<file path="config.mk">
export PLATFORM = ihp-sg13g2
export DESIGN_NAME = fetch_unit_flat
export DESIGN_NICKNAME = d
export VERILOG_FILES = /design/src/rtl/fetch_unit_pkg.sv /design/src/rtl/fetch_unit_if.sv /design/src/rtl/fetch_unit_hold_buf.sv /design/src/rtl/fetch_unit.sv /design/src/flat_wrapper.sv
export SDC_FILE = /design/constraint.sdc
export NUM_CORES = 1
export LEC_CHECK = 0
export ABC_CLOCK_PERIOD_IN_PS = 1100
export BUFFER_PORTS_ARGS = -buffer_cell sg13g2_buf_2
export CORE_MARGIN = 20
export CORE_UTILIZATION = 44
export DETAILED_ROUTE_END_ITERATION = 10
export PLACE_DENSITY = 0.69
export SLEW_MARGIN = 20
export SYNTH_ARGS = -nofsm -noshare
export SYNTH_HDL_FRONTEND = slang
export SYNTH_SLANG_ARGS = --single-unit
export TNS_END_PERCENT = 5
</file>
<file path="constraint.sdc">
create_clock -name clk_i -period 1.1 [get_ports clk_i]
set_input_delay 0.22 -clock clk_i [delete_from_list [all_inputs] [get_ports clk_i]]
set_output_delay 0.22 -clock clk_i [all_outputs]
set_load 0.01 [all_outputs]
</file>
<file path="src/rtl/fetch_unit_pkg.sv">
// fetch_pkg: shared types and constants for the instruction-fetch stage.
// Contents: state_e (IDLE/REQ/HOLD/KILL), NOP_INSTR (bubble encoding), PC_STEP (bytes per fetch).
package fetch_pkg;
    typedef enum logic [1:0] {IDLE, REQ, HOLD, KILL} state_e;
    localparam logic [31:0] NOP_INSTR = 32'h0;
    localparam logic [31:0] PC_STEP   = 32'd4;
endpackage

</file>
<file path="src/rtl/fetch_unit_if.sv">
// fetch_unit_if: instruction-memory request/response bus.
// Signals: req/addr (fetch side to memory), ready/data (memory to fetch side).
// Modports: master = fetch unit, slave = instruction memory.
interface fetch_unit_if;
    logic        req;
    logic [31:0] addr;
    logic        ready;
    logic [31:0] data;
    modport master (output req, addr, input ready, data);
    modport slave  (input req, addr, output ready, data);
endinterface

</file>
<file path="src/rtl/fetch_unit_hold_buf.sv">
// fetch_hold_buf: one-entry {pc, instr} buffer that parks a fetched instruction during a stall.
// Ports: clk_i, rst_i (async active-low), load_i/pc_i/instr_i (capture), release_i (consumed),
//        discard_i (dropped by a redirect), pc_o/instr_o (buffered entry).
module fetch_hold_buf (
    input  logic        clk_i,
    input  logic        rst_i,
    input  logic        load_i,
    input  logic        release_i,
    input  logic        discard_i,
    input  logic [31:0] pc_i,
    input  logic [31:0] instr_i,
    output logic [31:0] pc_o,
    output logic [31:0] instr_o
);
    logic [31:0] pc_q, instr_q;
    always_ff @(posedge clk_i or negedge rst_i) begin
        if (!rst_i) begin
            pc_q    <= '0;
            instr_q <= '0;
        end else if (load_i) begin
            pc_q    <= pc_i;
            instr_q <= instr_i;
        end else if (release_i || discard_i) begin
            pc_q    <= '0;
            instr_q <= '0;
        end
    end
    assign pc_o    = pc_q;
    assign instr_o = instr_q;
endmodule

</file>
<file path="src/rtl/fetch_unit.sv">
// fetch_unit: IF stage owning the PC, fetching over a req/ready bus and feeding the IF/ID register.
// Ports: clk_i, rst_i (async active-low), flush_i/target_i (ID redirect), stall_i (ID hazard),
//        imem (fetch_unit_if.master), ifid_valid_o/ifid_pc_o/ifid_instr_o (IF/ID register).
// Optional: define FETCH_PERF_EN to add perf_fetch_o, perf_flush_o, perf_kill_o counters.
module fetch_unit
    import fetch_pkg::*;
#(
    parameter logic [31:0] RESET_PC = 32'h0000_0000
) (
    input  logic               clk_i,
    input  logic               rst_i,
    input  logic               flush_i,
    input  logic [31:0]        target_i,
    input  logic               stall_i,
    fetch_unit_if.master       imem,
    output logic               ifid_valid_o,
    output logic [31:0]        ifid_pc_o,
    output logic [31:0]        ifid_instr_o
`ifdef FETCH_PERF_EN
    ,
    output logic [31:0]        perf_fetch_o,
    output logic [31:0]        perf_flush_o,
    output logic [31:0]        perf_kill_o
`endif
);
    state_e      state_q, state_d;
    logic [31:0] pc_q, pc_d, redir_q, redir_d;
    logic        ifid_valid_q;
    logic [31:0] ifid_pc_q, ifid_instr_q;
    logic        deliver, buf_load, buf_release, buf_discard, kill;
    logic [31:0] dpc, dinstr, buf_pc, buf_instr;

    fetch_hold_buf u_hold (
        .clk_i     (clk_i),
        .rst_i     (rst_i),
        .load_i    (buf_load),
        .release_i (buf_release),
        .discard_i (buf_discard),
        .pc_i      (pc_q),
        .instr_i   (imem.data),
        .pc_o      (buf_pc),
        .instr_o   (buf_instr)
    );

    always_comb begin
        state_d     = state_q;
        pc_d        = pc_q;
        redir_d     = redir_q;
        deliver     = 1'b0;
        dpc         = pc_q;
        dinstr      = imem.data;
        buf_load    = 1'b0;
        buf_release = 1'b0;
        buf_discard = 1'b0;
        kill        = 1'b0;
        case (state_q)
            IDLE: state_d = REQ;
            REQ: begin
                if (imem.ready) begin
                    if (flush_i) begin
                        pc_d = target_i;
                        kill = 1'b1;
                    end else begin
                        pc_d = pc_q + PC_STEP;
                        if (stall_i) begin
                            buf_load = 1'b1;
                            state_d  = HOLD;
                        end else begin
                            deliver = 1'b1;
                        end
                    end
                end else if (flush_i) begin
                    redir_d = target_i;
                    state_d = KILL;
                    kill    = 1'b1;
                end
            end
            HOLD: begin
                if (flush_i) begin
                    pc_d        = target_i;
                    buf_discard = 1'b1;
                    state_d     = REQ;
                end else if (!stall_i) begin
                    deliver     = 1'b1;
                    dpc         = buf_pc;
                    dinstr      = buf_instr;
                    buf_release = 1'b1;
                    state_d     = REQ;
                end
            end
            KILL: begin
                // A flush coinciding with the stale ready is the newest target, so it wins.
                if (flush_i) redir_d = target_i;
                if (imem.ready) begin
                    pc_d    = flush_i ? target_i : redir_q;
                    state_d = REQ;
                end
            end
            default: state_d = IDLE;
        endcase
    end

    always_ff @(posedge clk_i or negedge rst_i) begin
        if (!rst_i) begin
            state_q      <= IDLE;
            pc_q         <= RESET_PC;
            redir_q      <= '0;
            ifid_valid_q <= 1'b0;
            ifid_pc_q    <= '0;
            ifid_instr_q <= NOP_INSTR;
        end else begin
            state_q <= state_d;
            pc_q    <= pc_d;
            redir_q <= redir_d;
            if (flush_i) begin
                ifid_valid_q <= 1'b0;
                ifid_pc_q    <= '0;
                ifid_instr_q <= NOP_INSTR;
            end else if (!stall_i) begin
                ifid_valid_q <= deliver;
                ifid_pc_q    <= deliver ? dpc : '0;
                ifid_instr_q <= deliver ? dinstr : NOP_INSTR;
            end
        end
    end

    assign imem.req     = (state_q == REQ) || (state_q == KILL);
    assign imem.addr    = pc_q;
    assign ifid_valid_o = ifid_valid_q;
    assign ifid_pc_o    = ifid_pc_q;
    assign ifid_instr_o = ifid_instr_q;

`ifdef FETCH_PERF_EN
    logic [31:0] perf_fetch_q, perf_flush_q, perf_kill_q;
    always_ff @(posedge clk_i or negedge rst_i) begin
        if (!rst_i) begin
            perf_fetch_q <= '0;
            perf_flush_q <= '0;
            perf_kill_q  <= '0;
        end else begin
            perf_fetch_q <= perf_fetch_q + 32'(deliver);
            perf_flush_q <= perf_flush_q + 32'(flush_i);
            perf_kill_q  <= perf_kill_q + 32'(kill);
        end
    end
    assign perf_fetch_o = perf_fetch_q;
    assign perf_flush_o = perf_flush_q;
    assign perf_kill_o  = perf_kill_q;
`endif
endmodule

</file>
<file path="src/flat_wrapper.sv">
// flat-port wrapper written by rule: the top's interface ports become plain ports
module fetch_unit_flat import fetch_pkg::*;
#(
    parameter logic [31:0] RESET_PC = 32'h0000_0000
)
  (clk_i, rst_i, flush_i, target_i, stall_i, ifid_valid_o, ifid_pc_o, ifid_instr_o, imem_req, imem_addr, imem_ready, imem_data);
  fetch_unit_if imem_i ();
  input  logic clk_i;
  input  logic rst_i;
  input  logic flush_i;
  input  logic [31:0] target_i;
  input  logic stall_i;
  output logic ifid_valid_o;
  output logic [31:0] ifid_pc_o;
  output logic [31:0] ifid_instr_o;
  output wire logic [$bits(imem_i.req)-1:0] imem_req;
  output wire logic [$bits(imem_i.addr)-1:0] imem_addr;
  input wire logic [$bits(imem_i.ready)-1:0] imem_ready;
  input wire logic [$bits(imem_i.data)-1:0] imem_data;
  assign imem_req = imem_i.req;
  assign imem_addr = imem_i.addr;
  assign imem_i.ready = imem_ready;
  assign imem_i.data = imem_data;
  fetch_unit #(.RESET_PC(RESET_PC)) u_core (.clk_i(clk_i), .rst_i(rst_i), .flush_i(flush_i), .target_i(target_i), .stall_i(stall_i), .imem(imem_i), .ifid_valid_o(ifid_valid_o), .ifid_pc_o(ifid_pc_o), .ifid_instr_o(ifid_instr_o));
endmodule
</file>
# Word level (Yosys, flattened, before mapping)
# Cells that the tools add are included.
[op_classes] addsub=1 eq_ne=12 n_mux=40 reduce_logical=9
[op_table] cell="$mux W32" n=17
[op_table] cell="$pmux W32 S3" n=1
[op_table] cell="$pmux W32 S2" n=1
[op_table] cell="$add A32 B3 Y32 const B" n=1
[op_table] cell="$mux W2" n=7
[op_table] cell="$mux W1" n=12
[op_table] cell="$ne A3 B3 Y1 const B" n=4
[op_table] cell="$ne A2 B2 Y1 const B" n=5
[op_table] cell="$pmux W2 S4" n=1
[op_table] cell="$reduce_and A5 Y1" n=1
[op_table] cell="$eq A2 B2 Y1 const B" n=2
[op_table] cell="$reduce_and A4 Y1" n=1
[op_table] cell="$reduce_bool A2 Y1" n=2
[op_table] cell="$reduce_bool A3 Y1" n=1
[op_table] cell="$eq A2 B1 Y1 const B" n=1
[op_table] cell="$logic_not A2 Y1" n=1
[op_table] cell="$logic_or A1 B1 Y1" n=2
[op_table] cell="$pmux W1 S2" n=1
[op_table] cell="$reduce_and A2 Y1" n=1
[word_totals] reg_bits=195 inputBits=69 output_inout_bits=98 word_cells=70

# Longest topological paths before layout
# Gate-level depths: netlist of the first run.
[logic_depth] depth_word=7 mapped_depth=9 mapped_depth_nobuf=5

# Modules after synthesis
# Synthesis of the first run repeated with hierarchy kept, for this count alone.
[hier_totals] hier_cells=1055 hier_area_um2=17993.1
[modules_own_cells] mod="fetch_unit" n_inst=1 cells_per_inst=777 area_each_um2=12929.1 seq_area_each_um2=6417.5
[modules_own_cells] mod="fetch_hold_buf" n_inst=1 cells_per_inst=278 area_each_um2=5064.0 seq_area_each_um2=3135.3

# Worst setup path after synthesis of the first run
# No wires, ideal clock.
[synth_path] path_kind="register to register" from="register u_core.pc_q[3] (netlist: u_core.imem.addr[3])" to="register u_core.pc_q[23] (netlist: u_core.imem.addr[23])" setup_ps=134 t_arrival_ps=1095 t_required_ps=966 slack_ps=-129 stages_incl_launch_ff=8 path_buffers=2 synth_period_minus_slack_ps=1229 cell_sequence="dfrbpq_1 buf_8 nand4_1 buf_4 nor3_2 nand4_1 mux2_1 nor4_2"
[synth_between] elab_chain_cells=4
[synth_lines] item="from (decl)" line="fetch_unit.sv:27" source="logic [31:0] pc_q, pc_d, redir_q, redir_d;"
[synth_lines] item="from (signal assigned)" line="fetch_unit.sv:113" source="pc_q <= pc_d;"
[synth_lines] item="$add A32 B3 Y32" line="fetch_unit.sv:64" source="pc_d = pc_q + PC_STEP;"
[synth_lines] item="$mux W32" line="fetch_unit.sv:60" source="if (flush_i) begin"
[synth_lines] item="$mux W32" line="fetch_unit.sv:59" source="if (imem.ready) begin"
[synth_lines] item="$pmux W32 S3" line="fetch_unit.sv:56" source="case (state_q)"
# No other way between the ends. The select of a mux whose other input is x is not followed.
# A chain may end at the register's enable or synchronous reset.

# Final worst setup path of the first run
[layout_path] from="register u_core.pc_q[4] (netlist: u_core.imem.addr[4])" to="register u_core.pc_q[26] (netlist: u_core.imem.addr[26])"
# The elaborated chain is that of the path after synthesis.

==> results.yml, run 1 <==
sta:
  worst_pin_slew_ps: 265
  max_freq_mhz: 817
  fin_tns_setup_ps: -1710
  fin_worst_skew_ps: 7.06
  maxSlewViolCount: 0
  rsz0062_at_grt: "yes"
  drv_fanout: 1
  fin_ws_ps: -124
  min_period_ps: 1220
  final.period_utilization_pct: 111
  slew_headroom_pct: 89.4
  holdWs_ps: 31.5
  setup_viol: 43
  hold_violations: 0
worst_setup_path:
  critPathMaxFanout: 5
  critPathLaunchType: "flop"
  criticalPathCategory: "flop to flop"
  r2r_start: "u_core.imem.addr[4]"
  required_ps: 1340
  reg2reg_depth: 7
  arrival_ps: 1470
  worst_setup_path_end_kind: "flop"
  worstReg2RegEnd: "u_core.imem.addr[26]"
  ff2ff_setup_slack_ps: -120
route:
  viasPerCell: 6.05
  drtPass1Iterations: 4
  routed_wl_mm: 39.7
  wl_per_cell_um: 29.5
  vias: 8143
  drtIter0Drc: 417
  final_antenna_net_count: 0
  drc: 0
worst_hold_path:
  hold_end: "u_core.redir_q[29]"
  worstHoldPathCells: 3
  worstHoldStart: "target_i[29]"
  hp-class: "input pin to flop"
clock_tree:
  insertion_delay_ps: 370
  clk_pin_slew_worst_paths_ps: 30
  cts_tree: "done"
  cts_root_buf: "buf_8"
  htreeDepth: 5
  clockBufferDepth: 3
  clock_sinks: 195
  cts_buffers: 49
finish:
  final_util_pct: 59.3
  fin_area_um2: 22300
  final_cell_mix: "217 x buf_2, 183 x dfrbpq_1, 166 x inv_1, 152 x a22oi_1, 132 x buf_1"
  multiInputGateArea_um2: 5710
  seq_area_um2: 9570
  stdcell_count: 1345
  n_antenna_cell: 0
  fillers: 1924
  final_common_cell: "buf_2"
  area.growth.synth_to_final_pct: 32.3
  drive_above_1_share_pct: 28.3
  layout.nets: 1411
global_route:
  grt_pass1_vias: 8580
  grt_max_degree: 17
  grt_first_pass_wirelength_mm: 60.4
  overflow: 0
  track_usage_pct: 9.38
  grt_antenna_before_repair: 0
power_and_ir_drop:
  power.share.clock_pct: 31.3
  p_sw_mw: 4.13
  ir_drop_uv: 20400
  total_power_mw: 20.9
  seqPwrFrac_pct: 55.0
  leakagePower_nw: 1140
  p_sw_share_pct: 19.7
  p_comb_share_pct: 13.6
  intPower_mw: 16.8
  power_density_nw_per_um2: 938
synth:
  synthCells: 943
  synth_cell_types: 30
  ys_ff_latch: 195
  netlist_area_um2: 16900
  syn_nets: 1012
  yosysWarnings: 1
  synth_area_per_cell_um2: 17.9
  synth_seq_area_share_pct: 56.7
die:
  core_region_area_um2: 37700
  tap_cells: 0
  ios: 167
  die_x_um: 236
  die_h_um: 236
  start_util_pct: 44.8
  dieArea_um2: 55600
  fp-row-count: 51
placement:
  post-dp-hpwl_mm: 30.8
  preCtsSetupSlack_ps: -113
  portBuffers: 166
  gp_congestion: 0.536
  placed_area_um2: 20400
  dp_cells: 1282
status:
  violations: "max-fanout violations, negative setup slack"
  status: "complete, but fails checks"
run:
  drv_cap: 0
[repair_timing]
action / in CTS / in global routing
hold buffers: 0 / 0
resized for setup: 35 / 46
setup buffers: 3 / 7
setup endpoints to repair: 136 / 156
pin swaps: 16 / 31
[metal layers]
metal	GRT usage, %	up-vias	wire length, um
Metal1	-	4232	-
Metal5	0	-	5
Metal2	22.9	3721	20600
Metal4	0.253	2	1190
Metal3	15.2	188	17800
[power groups by stage]
stage	Clock, mW	Combinational (mW)	Sequential (mW)
3_3_place_gp	0	2.70	11.5
3_5_place_dp	0	2.76	11.6
2_1_floorplan	0	1.36	11.6
6_report	6.56	2.85	11.5
4_1_cts	6.60	2.81	11.5
5_1_grt	6.93	3.15	11.6
[cell type report]
type                    instances  area share (%)
repair buffers                426            20.6
multi-input cells             506            25.6
inverters                     164            4.01
flip-flops and latches        195            42.9
clock inverters                 3          0.0732
clock buffers                  51            6.80
[Yosys cell counts]
cell | number | area share [%]
and3_1 | 1 | 0.075
nor3_2 | 2 | 0.19
buf_1 | 25 | 1.1
o21ai_1 | 71 | 3.8
buf_8 | 6 | 0.84
inv_1 | 164 | 5.3
a21oi_1 | 30 | 1.6
nor2_2 | 2 | 0.13
nor2b_1 | 2 | 0.11
xnor2_1 | 4 | 0.34
and4_1 | 2 | 0.17
dfrbpq_1 | 195 | 57
a22oi_1 | 152 | 9.8
nand4_1 | 11 | 0.71
mux2_1 | 72 | 7.7
nor3_1 | 12 | 0.65
or2_1 | 2 | 0.11
a21o_1 | 28 | 2.1
and2_1 | 2 | 0.11
or3_1 | 2 | 0.15
buf_2 | 41 | 2.2
nor4_1 | 2 | 0.13
nand3_1 | 12 | 0.65
nand2b_1 | 9 | 0.48
a221oi_1 | 5 | 0.43
nand3b_1 | 2 | 0.15
nand2_1 | 61 | 2.6
nor4_2 | 3 | 0.39
nor2_1 | 17 | 0.73
buf_4 | 6 | 0.52
[registers in the layout, indices dropped and copies added (netlist names)]
name and flops:
u_core.redir_q 32, u_core.u_hold.instr_o 32, u_core.ifid_valid_o 1, u_core.u_hold.pc_o 32, u_core.ifid_pc_o 32, u_core.imem.addr 32
u_core.state_q 2, u_core.ifid_instr_o 32
[cell families after synthesis]
family	after synthesis	synth area share (%)
buffers and inverters	242	9.93
and+or+nand+nor	144	7.56
xor gates and xnor gates	4	0.344
AOI/OAI and AO/OA	286	17.8
muxes	72	7.75
DFF	195	56.7
[how the worst max path moves through the flow]
stage                                    from                        to  slack, ps  cells past startpoint
after global placement                flush_i  u_core.u_hold.instr_o[0]       -100                      8
final                     u_core.imem.addr[4]      u_core.imem.addr[26]       -120                      7
after global routing      u_core.imem.addr[4]      u_core.imem.addr[30]       -180                      7
after detailed placement  u_core.imem.addr[4]      u_core.imem.addr[30]       -110                      7
after floorplan           u_core.imem.addr[2]      u_core.imem.addr[26]        -70                      8
after CTS                 u_core.imem.addr[4]      u_core.imem.addr[30]       -120                      7
[worst max-delay path, stage by stage, from the launching register on]
cell      delay (ps)
dfrbpq_1         180
nand4_1          130
buf_4            120
nor3_2           110
buf_2            130
nand4_1          180
o21ai_1          150
a22oi_1           90
Note: power is estimated with default switching activity, not from simulation.
==> inputs of run 2 (changes only) <==
Settings changed: CORE_UTILIZATION 44 to 51, PLACE_DENSITY 0.69 to 0.78.
==> run 2 against run 1 <==
Net effect: hold slack gained 20 ps; the run still ends with max-fanout violations, negative setup slack unresolved; clock power hardly changed; final cell count grew 1.0%.
==> results.yml, run 2 (synthesis results as in run 1) <==
clock_tree:
  clockBufferDepth: 3
  htreeDepth: 5
  clock_sinks: 195
  cts_buffers: 49
  clk_pin_slew_worst_paths_ps: 30
  cts_root_buf: "buf_8"
  cts_tree: "done"
  insertion_delay_ps: 380
finish:
  seq_area_um2: 9570
  multiInputGateArea_um2: 5740
  stdcell_count: 1359
  area.growth.synth_to_final_pct: 35.1
  drive_above_1_share_pct: 28.6
  final_cell_mix: "217 x buf_2, 186 x dfrbpq_1, 166 x inv_1, 152 x a22oi_1, 126 x buf_1"
  layout.nets: 1423
  n_antenna_cell: 0
  final_common_cell: "buf_2"
  fillers: 1351
route:
  vias: 8655
  drc: 0
  final_antenna_net_count: 0
  wl_per_cell_um: 30.7
  routed_wl_mm: 41.8
  viasPerCell: 6.37
  drtPass1Iterations: 5
  drtIter0Drc: 741
global_route:
  grt_first_pass_wirelength_mm: 60.8
  grt_pass1_vias: 8617
  grt_max_degree: 17
  overflow: 0
  grt_antenna_before_repair: 0
  track_usage_pct: 10.8
run:
  drv_cap: 0
placement:
  post-dp-hpwl_mm: 30.4
  portBuffers: 166
  gp_congestion: 0.541
  dp_cells: 1278
worst_setup_path:
  crit_chain: "nand4_1 > buf_4 > nor3_2 > buf_2 > nand3_1 > o21ai_1 > a22oi_1"
  arrival_ps: 1550
  r2r_start: "u_core.imem.addr[3]"
  reg2reg_depth: 7
  setup.worst_path.start: "u_core.imem.addr[3]"
  criticalPathCategory: "flop to flop"
  worstReg2RegEnd: "u_core.imem.addr[19]"
  critPathLaunchType: "flop"
  worst_setup_path_end_kind: "flop"
  cp_slowest_cell: "dfrbpq_2"
  required_ps: 1340
  cp-endpoint: "u_core.imem.addr[19]"
  critPathMaxFanout: 5
  cpPeakStageDelay_ps: 180
  ff2ff_setup_slack_ps: -220
sta:
  final.period_utilization_pct: 120
  max_freq_mhz: 759
  slew_headroom_pct: 89.9
  fin_tns_setup_ps: -4540
  setup_viol: 65
  drv_fanout: 1
  worst_pin_slew_ps: 253
  rsz0062_at_grt: "yes"
  hold_violations: 0
  fin_ws_ps: -217
  fin_worst_skew_ps: 22.5
  min_period_ps: 1320
  maxSlewViolCount: 0
power_and_ir_drop:
  p_comb_share_pct: 14.2
  p_sw_share_pct: 19.9
  power.share.clock_pct: 31.0
  total_power_mw: 21.0
  intPower_mw: 16.9
  power_density_nw_per_um2: 924
  leakagePower_nw: 808
  ir_drop_uv: 18500
  seqPwrFrac_pct: 54.8
  p_sw_mw: 4.18
die:
  die_h_um: 222
  start_util_pct: 52.3
  ios: 167
  dieArea_um2: 49200
  tap_cells: 0
  fp-row-count: 47
  core_region_area_um2: 32200
  die_x_um: 222
status:
  violations: "max-fanout violations, negative setup slack"
  status: "complete, but fails checks"
worst_hold_path:
  hp-class: "input pin to flop"
[run 2: cell types whose count changed in the layout (fill, tap and decap cells not counted), moves of 3 or more]
cell           previous run  this run
dlygate4sd3_1             0        15
buf_8                    76        90
buf_4                    31        21
buf_1                   132       126
nand2_1                  58        54
nand2_2                   3         7
a21oi_1                  26        23
a21oi_2                   4         7
dfrbpq_1                183       186
dfrbpq_2                 12         9
[run 2: worst min-delay path by stage]
stage / startpoint / end / depth (start not counted) / slack (ps)
2_1_floorplan: u_core.u_hold.instr_o[0] / u_core.u_hold.instr_o[0] / 2 / 280
3_3_place_gp: u_core.u_hold.pc_o[3] / u_core.u_hold.pc_o[3] / 2 / 290
3_5_place_dp: u_core.u_hold.pc_o[23] / u_core.u_hold.pc_o[23] / 2 / 290
4_1_cts: imem_data[19] / u_core.u_hold.instr_o[19] / 3 / 20
5_1_grt: target_i[6] / u_core.redir_q[6] / 2 / -3
6_report: imem_data[30] / u_core.u_hold.instr_o[30] / 3 / 50
[run 2: critical path, delay by kind of cell (launching register included)]
family,cells,cell delay [ps]
and+or+nand+nor,3,450
buffers and inverters,2,270
AOI/OAI and AO/OA,2,260
DFF,1,180
[run 2: power groups by stage]
stage / logic, mW / registers, mW / clock network [mW]
6_report: 2.99 / 11.5 / 6.53
5_1_grt: 3.26 / 11.6 / 6.89
4_1_cts: 2.85 / 11.5 / 6.53
3_5_place_dp: 2.77 / 11.6 / 0
3_3_place_gp: 2.69 / 11.5 / 0
2_1_floorplan: 1.36 / 11.6 / 0
[run 2: cell type report]
class / count / share of cell area (%)
repair buffers: 438 / 22.0
inverters: 164 / 3.93
clock inverters: 3 / 0.0717
clock buffers: 53 / 6.73
multi-input cells: 506 / 25.2
flip-flops and latches: 195 / 42.0
[run 2: per-layer routing]
layer,wire (um),GRT usage (%)
Metal5,12,0
Metal3,17600,16.9
Metal2,21800,26.8
Metal4,2390,0.524
[run 2: per-stage QoR]
stage               hold slack [ps]  instance area (um2)  worst slack (ps)  utilization [%]
floorplan                       278                16900             -68.9                -
CTS                            24.4                22200              -193             68.9
finish                         51.5                22800              -217             70.7
detailed placement              291                20500              -182             63.6
global route                  -3.09                22800              -341             70.7
global placement                288                20500              -138             63.5
[run 2: what timing repair did]
| item | 4_1_cts | 5_1_grt |
|---|---|---|
| setup buffers | 6 | 6 |
| setup endpoints to repair | 152 | 180 |
| pin swaps | 26 | 42 |
| hold endpoints to repair | 0 | 15 |
| gates resized for setup | 26 | 58 |
| hold buffers | 0 | 15 |
==> inputs of run 3 (changes only) <==
Settings changed: ABC_AREA from default to 1.
==> run 3 against run 2 <==
Net effect: the run still ends with max-fanout violations, negative setup slack unresolved; fmax shrank 42%; wire length is 0.70% lower; utilization down 0.52 points; non-clock buffer count grew 55; final cell count up 21%; count of clock-buffer cells in the layout decreased by 3; highest routed layer is now Metal4.
==> results.yml, run 3 <==
placement:
  preCtsSetupSlack_ps: -1120
  placed_area_um2: 21600
  portBuffers: 166
  dp_cells: 1575
  gp_congestion: 0.550
  post-dp-hpwl_mm: 31.6
die:
  die_h_um: 226
  die_x_um: 226
  start_util_pct: 52.3
  tap_cells: 0
  ios: 167
  fp-row-count: 48
  core_region_area_um2: 33600
  dieArea_um2: 51000
global_route:
  grtUsagemetal2_pct: 26.7
  grt_antenna_before_repair: 0
  grt_pass1_vias: 9756
  use_metal3_pct: 16.4
  overflow: 0
  metal4_usage_pct: 0.601
  grt_max_degree: 17
  track_usage_pct: 10.6
  top_usage_layer: "Metal2"
  grt_first_pass_wirelength_mm: 64.5
sta:
  hold_violations: 0
  holdWs_ps: 58.3
  fin_ws_ps: -1170
  max_freq_mhz: 441
  maxSlewViolCount: 0
  setup_viol: 38
  final.period_utilization_pct: 206
  fin_tns_setup_ps: -17040
  worst_pin_slew_ps: 266
  fin_worst_skew_ps: 5.94
  min_period_ps: 2270
  drv_fanout: 1
  rsz0062_at_grt: "yes"
  slew_headroom_pct: 89.4
synth:
  synth.largest_area_cell: "dfrbpq_1"
  post-synth-top-area-fraction_pct: 54.3
  yosysWarnings: 1
  ys.flop_type: "dfrbpq_1"
  synth_area_per_cell_um2: 14.9
  syn_nets: 1248
  synthTopCellsByArea: "dfrbpq_1 54%, o21ai_1 13%, nand2_1 12%, inv_1 5.4%, buf_1 2.8%"
  yosysMostFrequentCell: "nand2_1"
  ys_ff_latch: 195
  synthTopCellsByCount: "299 x nand2_1, 260 x o21ai_1, 195 x dfrbpq_1, 174 x inv_1, 69 x buf_1"
  synthCells: 1179
  synth_seq_area_share_pct: 54.3
  netlist_area_um2: 17600
  synth_cell_types: 24
worst_setup_path:
  required_ps: 1340
  path_depth: 17
  cpPeakStageDelay_ps: 210
  arrival_ps: 2510
  critPathMaxFanout: 4
  critPathLaunchType: "flop"
  reg2reg_depth: 17
  criticalPathCategory: "flop to flop"
  cp_common_cell: "nor3_2"
  critPathBufInv: 3
  cp_slowest_cell: "dfrbpq_2"
  crit_chain: "nand3_1 > nor3_2 > nand4_1 > nor3_2 > nand4_1 > buf_2 > nor3_2 > nand4_1 > buf_2 > nor3_2 > nand4_1 > nor3_2 > nand3_1 > buf_1 > nand3_1 > a21o_1 > a22oi_1"
  cpLargestDelayFamily: "simple AND/OR/NAND/NOR gates"
  worst_setup_path_end_kind: "flop"
  ff2ff_setup_slack_ps: -1170
finish:
  layout.nets: 1716
  final_util_pct: 70.1
  final_cell_mix: "293 x nand2_1, 260 x o21ai_1, 219 x buf_2, 196 x buf_1, 190 x dfrbpq_1"
  stdcell_count: 1649
  area.growth.synth_to_final_pct: 34.0
  final_common_cell: "nand2_1"
  fillers: 1541
  n_antenna_cell: 0
  fin_area_um2: 23600
  drive_above_1_share_pct: 23.9
  seq_area_um2: 9560
  multiInputGateArea_um2: 6500
route:
  drtPass1Iterations: 5
  wl_per_cell_um: 25.2
  drtIter0Drc: 576
  vias: 9745
  final_antenna_net_count: 0
  routed_wl_mm: 41.5
  viasPerCell: 5.91
  drc: 0
clock_tree:
  cts_hold_buf: 0
  clk_pin_slew_worst_paths_ps: 30
  cts_root_buf: "buf_8"
  insertion_delay_ps: 370
  clock_sinks: 195
  cts_tree: "done"
  htreeDepth: 5
  cts_buffers: 49
  clockBufferDepth: 3
status:
  status: "complete, but fails checks"
  violations: "max-fanout violations, negative setup slack"
worst_hold_path:
  worstHoldPathCells: 3
  hp-class: "input pin to flop"
power_and_ir_drop:
  power_density_nw_per_um2: 1120
  ir_drop_uv: 22400
  leakagePower_nw: 815
  total_power_mw: 26.3
run:
  drv_cap: 0
-- run 3: worst paths after layout --
| path | start | to |
|---|---|---|
| min | imem_data[27] | u_core.u_hold.instr_o[27] |
| min in group asynchronous | rst_i | u_core.u_hold.pc_o[7] |
| max | u_core.imem.addr[2] | u_core.imem.addr[29] |
| max in group asynchronous | rst_i | u_core.u_hold.pc_o[4] |
| min reg2reg | u_core.u_hold.pc_o[19] | u_core.u_hold.pc_o[19] |
| max reg2reg | u_core.imem.addr[2] | u_core.imem.addr[29] |
-- run 3: logic make-up (layout without fill, tap and decap cells) --
family / count (synthesis) / after routing / share of synthesized area (%)
flops: 195 / 195 / 54.3
simple gates: 372 / 372 / 16.4
compound gates: 354 / 354 / 20.1
buf+inv: 258 / 728 / 9.21
-- run 3: cell type report --
cell class	instances	share of cell area [%]
Sequential cell	195	40.5
Multi-Input combinational cell	726	27.6
Timing Repair Buffer	493	21.1
Clock buffer	50	6.41
Inverter	182	4.31
Clock inverter	3	0.0692
-- run 3: where the power goes --
group / internal [mW] / total (mW) / switching, mW
sequential: 12.7 / 13.5 / 0.791
clock: 4.34 / 6.53 / 2.19
combinational: 2.68 / 6.24 / 3.56
total: 19.8 / 26.3 / 6.54
-- run 3: timing repair --
action / in CTS / in global routing
pin swaps: 10 / 9
endpoints found under the hold margin: 0 / 0
resized for setup: 30 / 36
setup endpoints to repair: 156 / 194
setup buffers: 18 / 8
-- run 3: worst reg2reg max path, stage by stage, from the launching register on --
cell,delay [ps]
dfrbpq_2,210
nand3_1,110
nor3_2,110
nand4_1,160
nor3_2,130
nand4_1,110
buf_2,110
nor3_2,100
nand4_1,130
buf_2,120
nor3_2,90
nand4_1,150
nor3_2,160
nand3_1,140
buf_1,100
nand3_1,40
a21o_1,110
a22oi_1,60
-- run 3: routing by layer --
layer | routed length, um | share of wire (%) | up-vias
Metal1 | - | - | 4966
Metal2 | 21000 | 51 | 4386
Metal3 | 18100 | 44 | 393
Metal4 | 2430 | 5.9 | 0
Metal5 | 0 | 0 | -
